`src/rtl/uart_tx.sv`:
```
// UART transmitter: start bit, PAYLOAD_BITS data bits sent LSB first, and STOP_BITS stop bits.
// Each bit is held for CLK_HZ/BIT_RATE clock cycles. The serial line comes straight from a flop.
module uart_tx #(
  parameter int CLK_HZ       = 50000000,
  parameter int BIT_RATE     = 9600,
  parameter int PAYLOAD_BITS = 8,
  parameter int STOP_BITS    = 1
) (
  input  logic                    clk,
  input  logic                    resetn,
  output logic                    uart_txd,
  output logic                    uart_tx_busy,
  input  logic                    uart_tx_en,
  input  logic [PAYLOAD_BITS-1:0] uart_tx_data
);

  localparam int CYCLES_PER_BIT = CLK_HZ / BIT_RATE;
  localparam int CYC_W   = (CYCLES_PER_BIT > 1) ? $clog2(CYCLES_PER_BIT) : 1;
  localparam int BIT_MAX = ((PAYLOAD_BITS > STOP_BITS) ? PAYLOAD_BITS : STOP_BITS) - 1;
  localparam int BIT_W   = (BIT_MAX > 0) ? $clog2(BIT_MAX + 1) : 1;

  localparam logic [CYC_W-1:0] CYC_LAST  = CYC_W'(CYCLES_PER_BIT - 1);
  localparam logic [BIT_W-1:0] DATA_LAST = BIT_W'(PAYLOAD_BITS - 1);
  localparam logic [BIT_W-1:0] STOP_LAST = BIT_W'(STOP_BITS - 1);

  typedef enum logic [1:0] {IDLE, START, SEND, STOP} state_t;

  state_t                  state_q, state_d;
  logic [CYC_W-1:0]        cyc_cnt_q, cyc_cnt_d;
  logic [BIT_W-1:0]        bit_cnt_q, bit_cnt_d;
  logic [PAYLOAD_BITS-1:0] shift_q, shift_d;
  logic                    txd_q, txd_d;
  logic                    busy_q, busy_d;
  logic                    bit_end;

  always_comb begin
    state_d   = state_q;
    cyc_cnt_d = cyc_cnt_q;
    bit_cnt_d = bit_cnt_q;
    shift_d   = shift_q;
    bit_end   = (cyc_cnt_q == CYC_LAST);

    if (state_q != IDLE) begin
      cyc_cnt_d = bit_end ? '0 : cyc_cnt_q + 1'b1;
    end

    // The bit counter indexes data bits in SEND and is reused to count stop bits in STOP.
    case (state_q)
      IDLE: begin
        if (uart_tx_en) begin
          state_d   = START;
          shift_d   = uart_tx_data;
          cyc_cnt_d = '0;
          bit_cnt_d = '0;
        end
      end
      START: begin
        if (bit_end) state_d = SEND;
      end
      SEND: begin
        if (bit_end) begin
          if (bit_cnt_q == DATA_LAST) begin
            state_d   = STOP;
            bit_cnt_d = '0;
          end else begin
            bit_cnt_d = bit_cnt_q + 1'b1;
            shift_d   = shift_q >> 1;
          end
        end
      end
      STOP: begin
        if (bit_end) begin
          if (bit_cnt_q == STOP_LAST) begin
            state_d   = IDLE;
            bit_cnt_d = '0;
          end else begin
            bit_cnt_d = bit_cnt_q + 1'b1;
          end
        end
      end
      default: state_d = IDLE;
    endcase

    // The line level is derived from the next state, so the flop output lines up with the state.
    case (state_d)
      START:   txd_d = 1'b0;
      SEND:    txd_d = shift_d[0];
      default: txd_d = 1'b1;
    endcase
    busy_d = (state_d != IDLE);
  end

  always_ff @(posedge clk or negedge resetn) begin
    if (!resetn) begin
      state_q   <= IDLE;
      cyc_cnt_q <= '0;
      bit_cnt_q <= '0;
      shift_q   <= '0;
      txd_q     <= 1'b1;
      busy_q    <= 1'b0;
    end else begin
      state_q   <= state_d;
      cyc_cnt_q <= cyc_cnt_d;
      bit_cnt_q <= bit_cnt_d;
      shift_q   <= shift_d;
      txd_q     <= txd_d;
      busy_q    <= busy_d;
    end
  end

  assign uart_txd     = txd_q;
  assign uart_tx_busy = busy_q;

endmodule

```
`config.mk`:
```
export PLATFORM = asap7
export DESIGN_NAME = uart_tx
export DESIGN_NICKNAME = d
export VERILOG_FILES = /design/src/rtl/uart_tx.sv
export SDC_FILE = /design/constraint.sdc
export NUM_CORES = 1
export LEC_CHECK = 0
export ABC_AREA = 1
export BUFFER_PORTS_ARGS = -buffer_cell BUFx2_ASAP7_75t_R
export CORE_MARGIN = 1
export CORE_UTILIZATION = 60
export CORNER = TC
export CTS_CLUSTER_SIZE = 30
export DETAILED_ROUTE_END_ITERATION = 7
export PLACE_DENSITY_LB_ADDON = 0.25
export SLEW_MARGIN = 20
export SYNTH_ARGS = -nofsm -noshare
export SYNTH_HDL_FRONTEND = slang
export SYNTH_SLANG_ARGS = --single-unit
```
`constraint.sdc`:
```
# times in ps, capacitances in fF
create_clock -name clk -period 450 [get_ports clk]
set_clock_uncertainty 15 [all_clocks]
set_input_delay 45 -clock clk [delete_from_list [all_inputs] [get_ports clk]]
set_output_delay 45 -clock clk [all_outputs]
set_load 5 [all_outputs]
```
# [Word-level counts from Yosys, hierarchy flattened]
# Cells that the tools add are included.
[totals] out_inout_bits=2 register_bits=28 elab_cells=50
[op_classes] n_eq_ne=11 reduce_logical=8 add_sub_neg=2 n_mux=22
[ops] op="2-to-1 mux 13 bit" n=4
[ops] op="2-to-1 mux 8 bit" n=3
[ops] op="one-hot mux 8 bit (2 select lines)" n=1
[ops] op="2-to-1 mux 3 bit" n=5
[ops] op="adder 13 x 1 -> 13 bit (second input constant)" n=1
[ops] op="== test 13 bit (second input constant)" n=1
[ops] op="2-to-1 mux 2 bit" n=6
[ops] op="one-hot mux 3 bit (3 select lines)" n=1
[ops] op="!= test 2 bit (second input constant)" n=4
[ops] op="one-hot mux 2 bit (4 select lines)" n=1
[ops] op="AND reduction 4 bit" n=2
[ops] op="== test 2 bit (second input constant)" n=3
[ops] op="nonzero test 2 bit" n=3
[ops] op="== test 2 x 1 -> 1 bit (second input constant)" n=2
[ops] op="adder 3 x 1 -> 3 bit (second input constant)" n=1
[ops] op="== test 3 bit (second input constant)" n=1
[ops] op="zero test 3 bit" n=1
[ops] op="nonzero test 3 bit" n=1
[ops] op="zero test 2 bit" n=1
[ops] op="one-hot mux 1 bit (2 select lines)" n=1

# [Depth between registers and ports, before layout]
# Gate-level depths: netlist of the first run.
[depth] word_depth=6 ltp_mapped=10 mapped_depth_nobuf=10

# [Worst setup path before layout of the first run]
# No wires, ideal clock.
[synth_path] path_type="register to register" start="reg cyc_cnt_q[9]" end="reg txd_q, in the netlist uart_txd" t_required_ps=412.9 t_arrival_ps=247.4 path_buffers=0 slack_ps=165.5 path_stages_with_launch=10 cell_sequence="DFFASRHQNx1 -> NAND2x2 -> NOR2x2 -> NAND2x2 -> NOR2x2 -> AND2x4 -> AO21x2 -> INVx3 -> OAI21x1 -> NAND2x2"
[synth_via] elab_chain_cells=5 elab_cells_between_ends=10 cone_classes="eq/ne (3); mux (7)"
[synth_lines] item="start, declared" line_no="29" text="logic [CYC_W-1:0] cyc_cnt_q, cyc_cnt_d;"
[synth_lines] item="start signal, assigned" line_no="103" text="cyc_cnt_q <= cyc_cnt_d;"
[synth_lines] item="== test 13 bit (*)" line_no="41" text="bit_end = (cyc_cnt_q == CYC_LAST);"
[synth_lines] item="2-to-1 mux 2 bit, on equally long branches" line_no="72, 58, 61"
[synth_lines] item="one-hot mux 2 bit (4 select lines) (*)" line_no="48" text="case (state_q)"
[synth_lines] item="via state_d[1]" line_no="28" text="state_t state_q, state_d;"
[synth_lines] item="== test 2 bit / == test 2 x 1 -> 1 bit (equally long branches)" line_no="85" text="case (state_d)"
[synth_lines] item="one-hot mux 1 bit (2 select lines) (*)" line_no="85"
[synth_lines] item="via txd_d" line_no="32" text="logic txd_q, txd_d;"
[synth_lines] item="end signal, assigned" line_no="106" text="txd_q <= txd_d;"
[synth_lines] item="end, declared" line_no="32"
# The timed path passes the listed nets; every way through them passes the cells marked *. The select of a mux whose other input is x is not followed.
# A chain may end at the register's enable or synchronous reset.

# [Final worst setup path of the first run]
[layout_path] start="reg state_q[0]" end="reg bit_cnt_q[0]"
[layout_via] elab_chain_cells=3 elab_cells_between_ends=9 cone_classes="eq/ne (5); mux (1); reduce/logical (3)"
[layout_lines] item="start, declared" line_no="28"
[layout_lines] item="start signal, assigned" line_no="102" text="state_q <= state_d;"
[layout_lines] item="== test 2 bit / zero test 2 bit (equally long branches)" line_no="48"
[layout_lines] item="!= test 2 bit (no line) / nonzero test 3 bit (equally long branches)"
[layout_lines] item="AND reduction 4 bit (no line)"
[layout_lines] item="end signal, assigned" line_no="104" text="bit_cnt_q <= bit_cnt_d;"
[layout_lines] item="end, declared" line_no="30" text="logic [BIT_W-1:0] bit_cnt_q, bit_cnt_d;"
# Parallel ways exist; a longest one is shown, timed or not.

==> results of run 1 <==
==> metrics by stage <==
stage / area (um2) / cells / utilization / hold slack [ps]
global route: 30.25 / 291 / 0.7087 / 2.614
finish: 30.25 / 291 / 0.7087 / 4.929
floorplan: 27.83 / 226 / - / 3.332
detailed placement: 29.67 / 283 / 0.6950 / 54.29
CTS: 30.25 / 291 / 0.7087 / 3.770
global placement: 29.67 / 283 / 0.6950 / 52.93
==> synthesized netlist by cell type <==
cell,count,area share
OAI21x1,15,0.066
INVx1,32,0.053
NAND2x2,5,0.027
AO22x1,1,0.0049
NOR2x1,26,0.085
AO32x1,4,0.018
NOR2x2,4,0.022
AND4x1,1,0.0038
AND2x2,7,0.023
NOR3x1,3,0.018
AOI21x1,11,0.048
AND2x4,1,0.0055
AO21x2,1,0.0038
NAND3x2,1,0.011
OA21x2,3,0.011
OR3x1,2,0.0066
BUFx6f,3,0.016
AND3x1,4,0.013
INVx3,2,0.0055
AO21x1,13,0.043
OA211x2,1,0.0044
NOR3x2,1,0.011
TIEHIx1,1,0.0016
NAND3x1,2,0.012
NAND2x1,27,0.089
DFFASRHQNx1,28,0.40
==> logic make-up (layout without fill, tap and decap cells) <==
| group | count (synthesis) | after routing | synth area share |
|---|---|---|---|
| AOI/OAI and AO/OA | 49 | 49 | 0.1986 |
| buffers and inverters | 37 | 54 | 0.07440 |
| other | 1 | 28 | 0.001641 |
| DFF | 28 | 28 | 0.3982 |
| and+or+nand+nor | 84 | 84 | 0.3271 |
==> power groups by stage <==
stage	Sequential (uW)	Clock (uW)	Combinational (uW)
CTS	148	31.3	131
global placement	151	0	128
global route	151	32.8	137
finish	148	30.5	130
floorplan	144	0	125
detailed placement	151	0	130
==> tightest hold or removal path: stages <==
cell	delay, ps
BUFx2	15
NAND2x1	12
OAI21x1	8
AO21x1	17
==> per-layer routing <==
layer	global-route usage	vias up	wire, um
M1	-	690	-
M7	0	-	0
M4	0.01621	12	44
M6	0	0	0
M3	0.1443	104	207
M5	0.02093	0	10
M2	0.1693	961	149
==> final timing paths <==
kind / from / end
max reg2reg: state_q[0]$_DFF_PN0_ / bit_cnt_q[0]$_DFFE_PN0P_
min reg2reg: shift_q[7]$_DFFE_PN0P_ / shift_q[7]$_DFFE_PN0P_
min: uart_tx_data[1] / shift_q[1]$_DFFE_PN0P_
max: state_q[0]$_DFF_PN0_ / bit_cnt_q[0]$_DFFE_PN0P_
min in group asynchronous: resetn / cyc_cnt_q[4]$_DFF_PN0_
max in group asynchronous: resetn / uart_txd$_DFF_PN1_
==> final cells by class <==
type                       instances  area [um2]  share of cell area
multi-input combinational        133       14.01              0.4631
sequential                        28       10.61              0.3508
inverter                          34       1.545             0.05108
tap                               48       1.400             0.04627
tie                               28       1.225             0.04048
timing repair buffer              16       1.166             0.03855
clock buffer                       3      0.2187            0.007229
clock inverter                     1     0.07290            0.002410
==> registers in the layout (all words and copies together) (netlist names) <==
signal / count
state_q: 2
bit_cnt_q: 3
uart_txd: 1
shift_q: 8
uart_tx_busy: 1
cyc_cnt_q: 13
==> timing repair <==
action / in CTS / in global routing
gates resized for setup: 0 / 0
hold buffers: 4 / 0
endpoints found under the hold margin: 30 / 0
==> impl_metrics.ini, run 1 <==
[outcome]
status = finished, final reports clean

[grt]
overflow = 0
grtUsageTotal = 0.07209
grt_pass1_vias = 1709
grt_pass1_wl_um = 706
grt_max_degree = 29

[floorplanning]
core_um2 = 42.69
dieWidth_um = 8.664
rows = 24
ios = 13
initial_core_util = 0.6243
die_h_um = 8.664
dieArea_um2 = 75.06

[clocking]
cts_root_buf = BUFx2
numCtsBuffers = 3
clock_latency_ps = 53
postCtsSetupBuffers = 0
cts_max_level = 1
clk_pin_slew_ps = 49
cts_tree = done
cts_buffer_depth = 2
cts_sinks = 28

[worst_setup_path]
critical_path_class = flop to flop
critical_path_depth = 6
ff2ff_path_depth = 6
slowest_stage = DFFASRHQNx1
r2r_slack_ps = 133
required_ps = 479
critical_path.startpoint_type = flop
cp_slowest_stage_delay_ps = 95
path_max_fanout = 12
crit_top_cell = NOR2x1
critPathArrivalTime_ps = 346
path_cells = NAND2x2, NOR2x1, NOR2x1, INVx1, OAI21x1, OA21x2
endpoint_kind = flop
cp_top_family = simple AND/OR/NAND/NOR gates
crit_buf_inv = 1

[finish]
areaGrowthSynthToFinish_pct = 13.51
fillers = 247
nets = 255
final_cell_mix = 32 x INVx1, 28 x DFFASRHQNx1, 28 x TIEHIx1, 27 x NAND2x1, 26 x NOR2x1
antenna_cells = 0
layout_commonest_cell = INVx1
layout-drive-gt1-share = 0.1893

[power]
p_seq_frac = 0.480
clockPowerShare = 0.099
p_leak_uw = 0.02013
combinationalPowerShare = 0.422
irDropWorstVdd_uv = 2070
swShare = 0.4432
p_switching_uw = 137.1
powerDensity_nw_per_um2 = 10220
p_total_uw = 309.3
p_int_uw = 172.2

[placement]
io_buffers = 12
dp_slack_ps = 136.2
routabilityCongestion = 0.4979
dp_hpwl_um = 328.3

[synth]
ys_ff_latch = 28
synthCells = 199
ys_types = 26
netlist_area_um2 = 26.65
ys.warnings.count = 1
ys_seq_area_frac = 0.3982
synth_area_per_cell_um2 = 0.1339

[sta]
slew_viol_final = 0
hold_viol_final = 0
worst_slew_pin_slew_ps = 124.5
fin_crit_sh = 0.7052
finalCriticalPeriod_ps = 317.4
fin_ws_ps = 132.6
slew_headroom = 0.6109
fin_setup_tns_ps = 0
fmaxAchievable_mhz = 3151
setup_violations = 0
rsz0062_at_grt = false

[drt]
ant_nets = 0
vias_per_cell = 6.072
drtPass1Iterations = 2
routed_wl_um = 412
drc_errors = 0
via_count = 1767
wire_per_inst_um = 1.416
drt_iter0_drc = 28

[hold_path]
hp-class = primary input to flop
min_path_cells = 4

[run]
drv_cap = 0
Note: power is estimated with default switching activity, not from simulation.
==> inputs of run 2 (changes only) <==
CORE_UTILIZATION = 54   (was 60)
clock period = 270 ps   (was 450 ps; I/O delays follow)
==> run 2 against run 1 <==
Net effect:
- the flow now finishes with violations (negative setup slack)
- first-iteration DRC count is 11% higher
- total power is 97% higher
- count of clock-buffer cells in the layout stayed put
- sequential power is 53% higher
- global-route usage is 0.67 points higher
- sequential cell count stayed put
- fmax is 15% higher
- critical path depth is 3 higher
- non-clock buffer count is 50 higher
- die area is 8.5% higher
- utilization is 3.9 points higher
- clock power is 70% higher
==> impl_metrics.ini, run 2 (synthesis gave the netlist of run 1 again) <==
[sta]
fmaxAchievable_mhz = 3630
fin_crit_sh = 1.020
setup_violations = 3
worst_slew_pin_slew_ps = 72.32
hold_viol_final = 0
slew_headroom = 0.7740
fin_ws_ps = -5.519
rsz0062_at_grt = true
finalCriticalPeriod_ps = 275.5
slew_viol_final = 0
fin_setup_tns_ps = -9.690

[clocking]
numCtsBuffers = 3
clk_pin_slew_ps = 49
cts_buffer_depth = 2
clock_latency_ps = 54
cts_sinks = 28
cts_tree = done
cts_root_buf = BUFx2
cts_max_level = 1

[power]
powerDensity_nw_per_um2 = 17310
swShare = 0.4157
combinationalPowerShare = 0.544
p_seq_frac = 0.371
p_int_uw = 355.5
p_switching_uw = 253.0
clockPowerShare = 0.085
p_total_uw = 608.4
irDropWorstVdd_uv = 3353
p_leak_uw = 0.02775

[floorplanning]
core_um2 = 47.02
die_h_um = 9.025
initial_core_util = 0.5668
dieWidth_um = 9.025
ios = 13
dieArea_um2 = 81.45
rows = 25

[worst_setup_path]
critPathArrivalTime_ps = 299
ff2ff_path_depth = 9
required_ps = 293
path_max_fanout = 4
endpoint_kind = flop
critical_path_class = flop to flop
critical_path.startpoint_type = flop

[drt]
wl_m3_um = 240
via_count = 1990
ant_nets = 0
drc_errors = 0
vias_per_cell = 5.802
routed_wl_um = 467
dr_wl_m4_um = 49
highest-signal-layer = M5
drt_iter0_drc = 31
drtPass1Iterations = 4
wl_m2_um = 166
wire_per_inst_um = 1.362

[outcome]
failed_checks = negative setup slack
status = finished with violations

[finish]
layout_commonest_cell = BUFx3
reg.largest.list = cyc_cnt_q: 13 flops, shift_q: 8 flops, bit_cnt_q: 3 flops
antenna_cells = 0
final_area_um2 = 35.15
areaGrowthSynthToFinish_pct = 31.89
stdcell_count = 343
largest_reg_flops = 13
final_cell_mix = 36 x BUFx3, 31 x BUFx2, 29 x INVx1, 28 x DFFASRHQNx1, 28 x TIEHIx1
final-seq-area_um2 = 10.61
layout-drive-gt1-share = 0.3686
largest_register = cyc_cnt_q
nets = 305
multi_input_area_um2 = 14.49
fillers = 250

[grt]
grt_pass1_wl_um = 803
overflow = 0
grt_max_degree = 18
grtUsageTotal = 0.07874
grt_pass1_vias = 1876

[placement]
io_buffers = 12
placed_cells = 315
routabilityCongestion = 0.5042
dp_slack_ps = -4.250
placed_area_um2 = 32.44
dp_hpwl_um = 356.8

[run]
drv_cap = 0

[hold_path]
hp-class = primary input to flop
min_path_cells = 5
-- run 2: through the flow --
stage               utilization  hold slack (ps)
finish                   0.7476            5.239
global route             0.7476            2.739
CTS                      0.7259            1.803
detailed placement       0.6899            17.64
global placement         0.6899            17.77
floorplan                     -           -14.67
-- run 2: power by group through the flow --
| stage | clock (uW) | sequential, uW | combinational (uW) |
|---|---|---|---|
| 3_3_place_gp | 0 | 229 | 299 |
| 6_report | 51.8 | 226 | 331 |
| 2_1_floorplan | 0 | 240 | 207 |
| 4_1_cts | 52.6 | 225 | 315 |
| 5_1_grt | 55.1 | 230 | 345 |
| 3_5_place_dp | 0 | 230 | 302 |
-- run 2: layout make-up --
class / count / share of cell area
multi-input combinational: 133 / 0.4123
timing repair buffer: 66 / 0.1560
tie: 28 / 0.03484
clock inverter: 1 / 0.002074
tap: 50 / 0.04148
clock buffer: 3 / 0.006221
inverter: 34 / 0.04521
sequential: 28 / 0.3019
-- run 2: timing repair --
action,in CTS,in global routing
setup buffers,2,6
pin swaps,2,10
gates resized for setup,3,8
hold buffers,15,1
setup endpoints to repair,14,17
hold endpoints to repair,37,1
-- run 2: final timing paths --
path	from	end	slack, ps
setup reg to reg	cyc_cnt_q[9]$_DFF_PN0_	uart_txd$_DFF_PN1_	-6
hold / removal	uart_tx_data[2]	shift_q[2]$_DFFE_PN0P_	5
max in group asynchronous	resetn	uart_txd$_DFF_PN1_	182
setup / recovery	cyc_cnt_q[9]$_DFF_PN0_	uart_txd$_DFF_PN1_	-6
min in group asynchronous	resetn	shift_q[6]$_DFFE_PN0P_	14
hold reg to reg	shift_q[7]$_DFFE_PN0P_	shift_q[7]$_DFFE_PN0P_	52
-- run 2: critical path: stages, from the launching register on --
cell	delay, ps
DFFASRHQNx1	78
NAND2x2	24
NOR2x2	16
NAND2x2	16
NOR2x2	19
AND2x4	25
AO21x2	29
INVx3	10
OAI21x1	15
NAND2x2	12
-- run 2: per-layer routing --
metal / global-route usage / up-vias
M6: 0 / 0
M1: - / 790
M4: 0.01354 / 12
M7: 0 / -
M5: 0.02454 / 0
M3: 0.1625 / 138
M2: 0.1816 / 1050
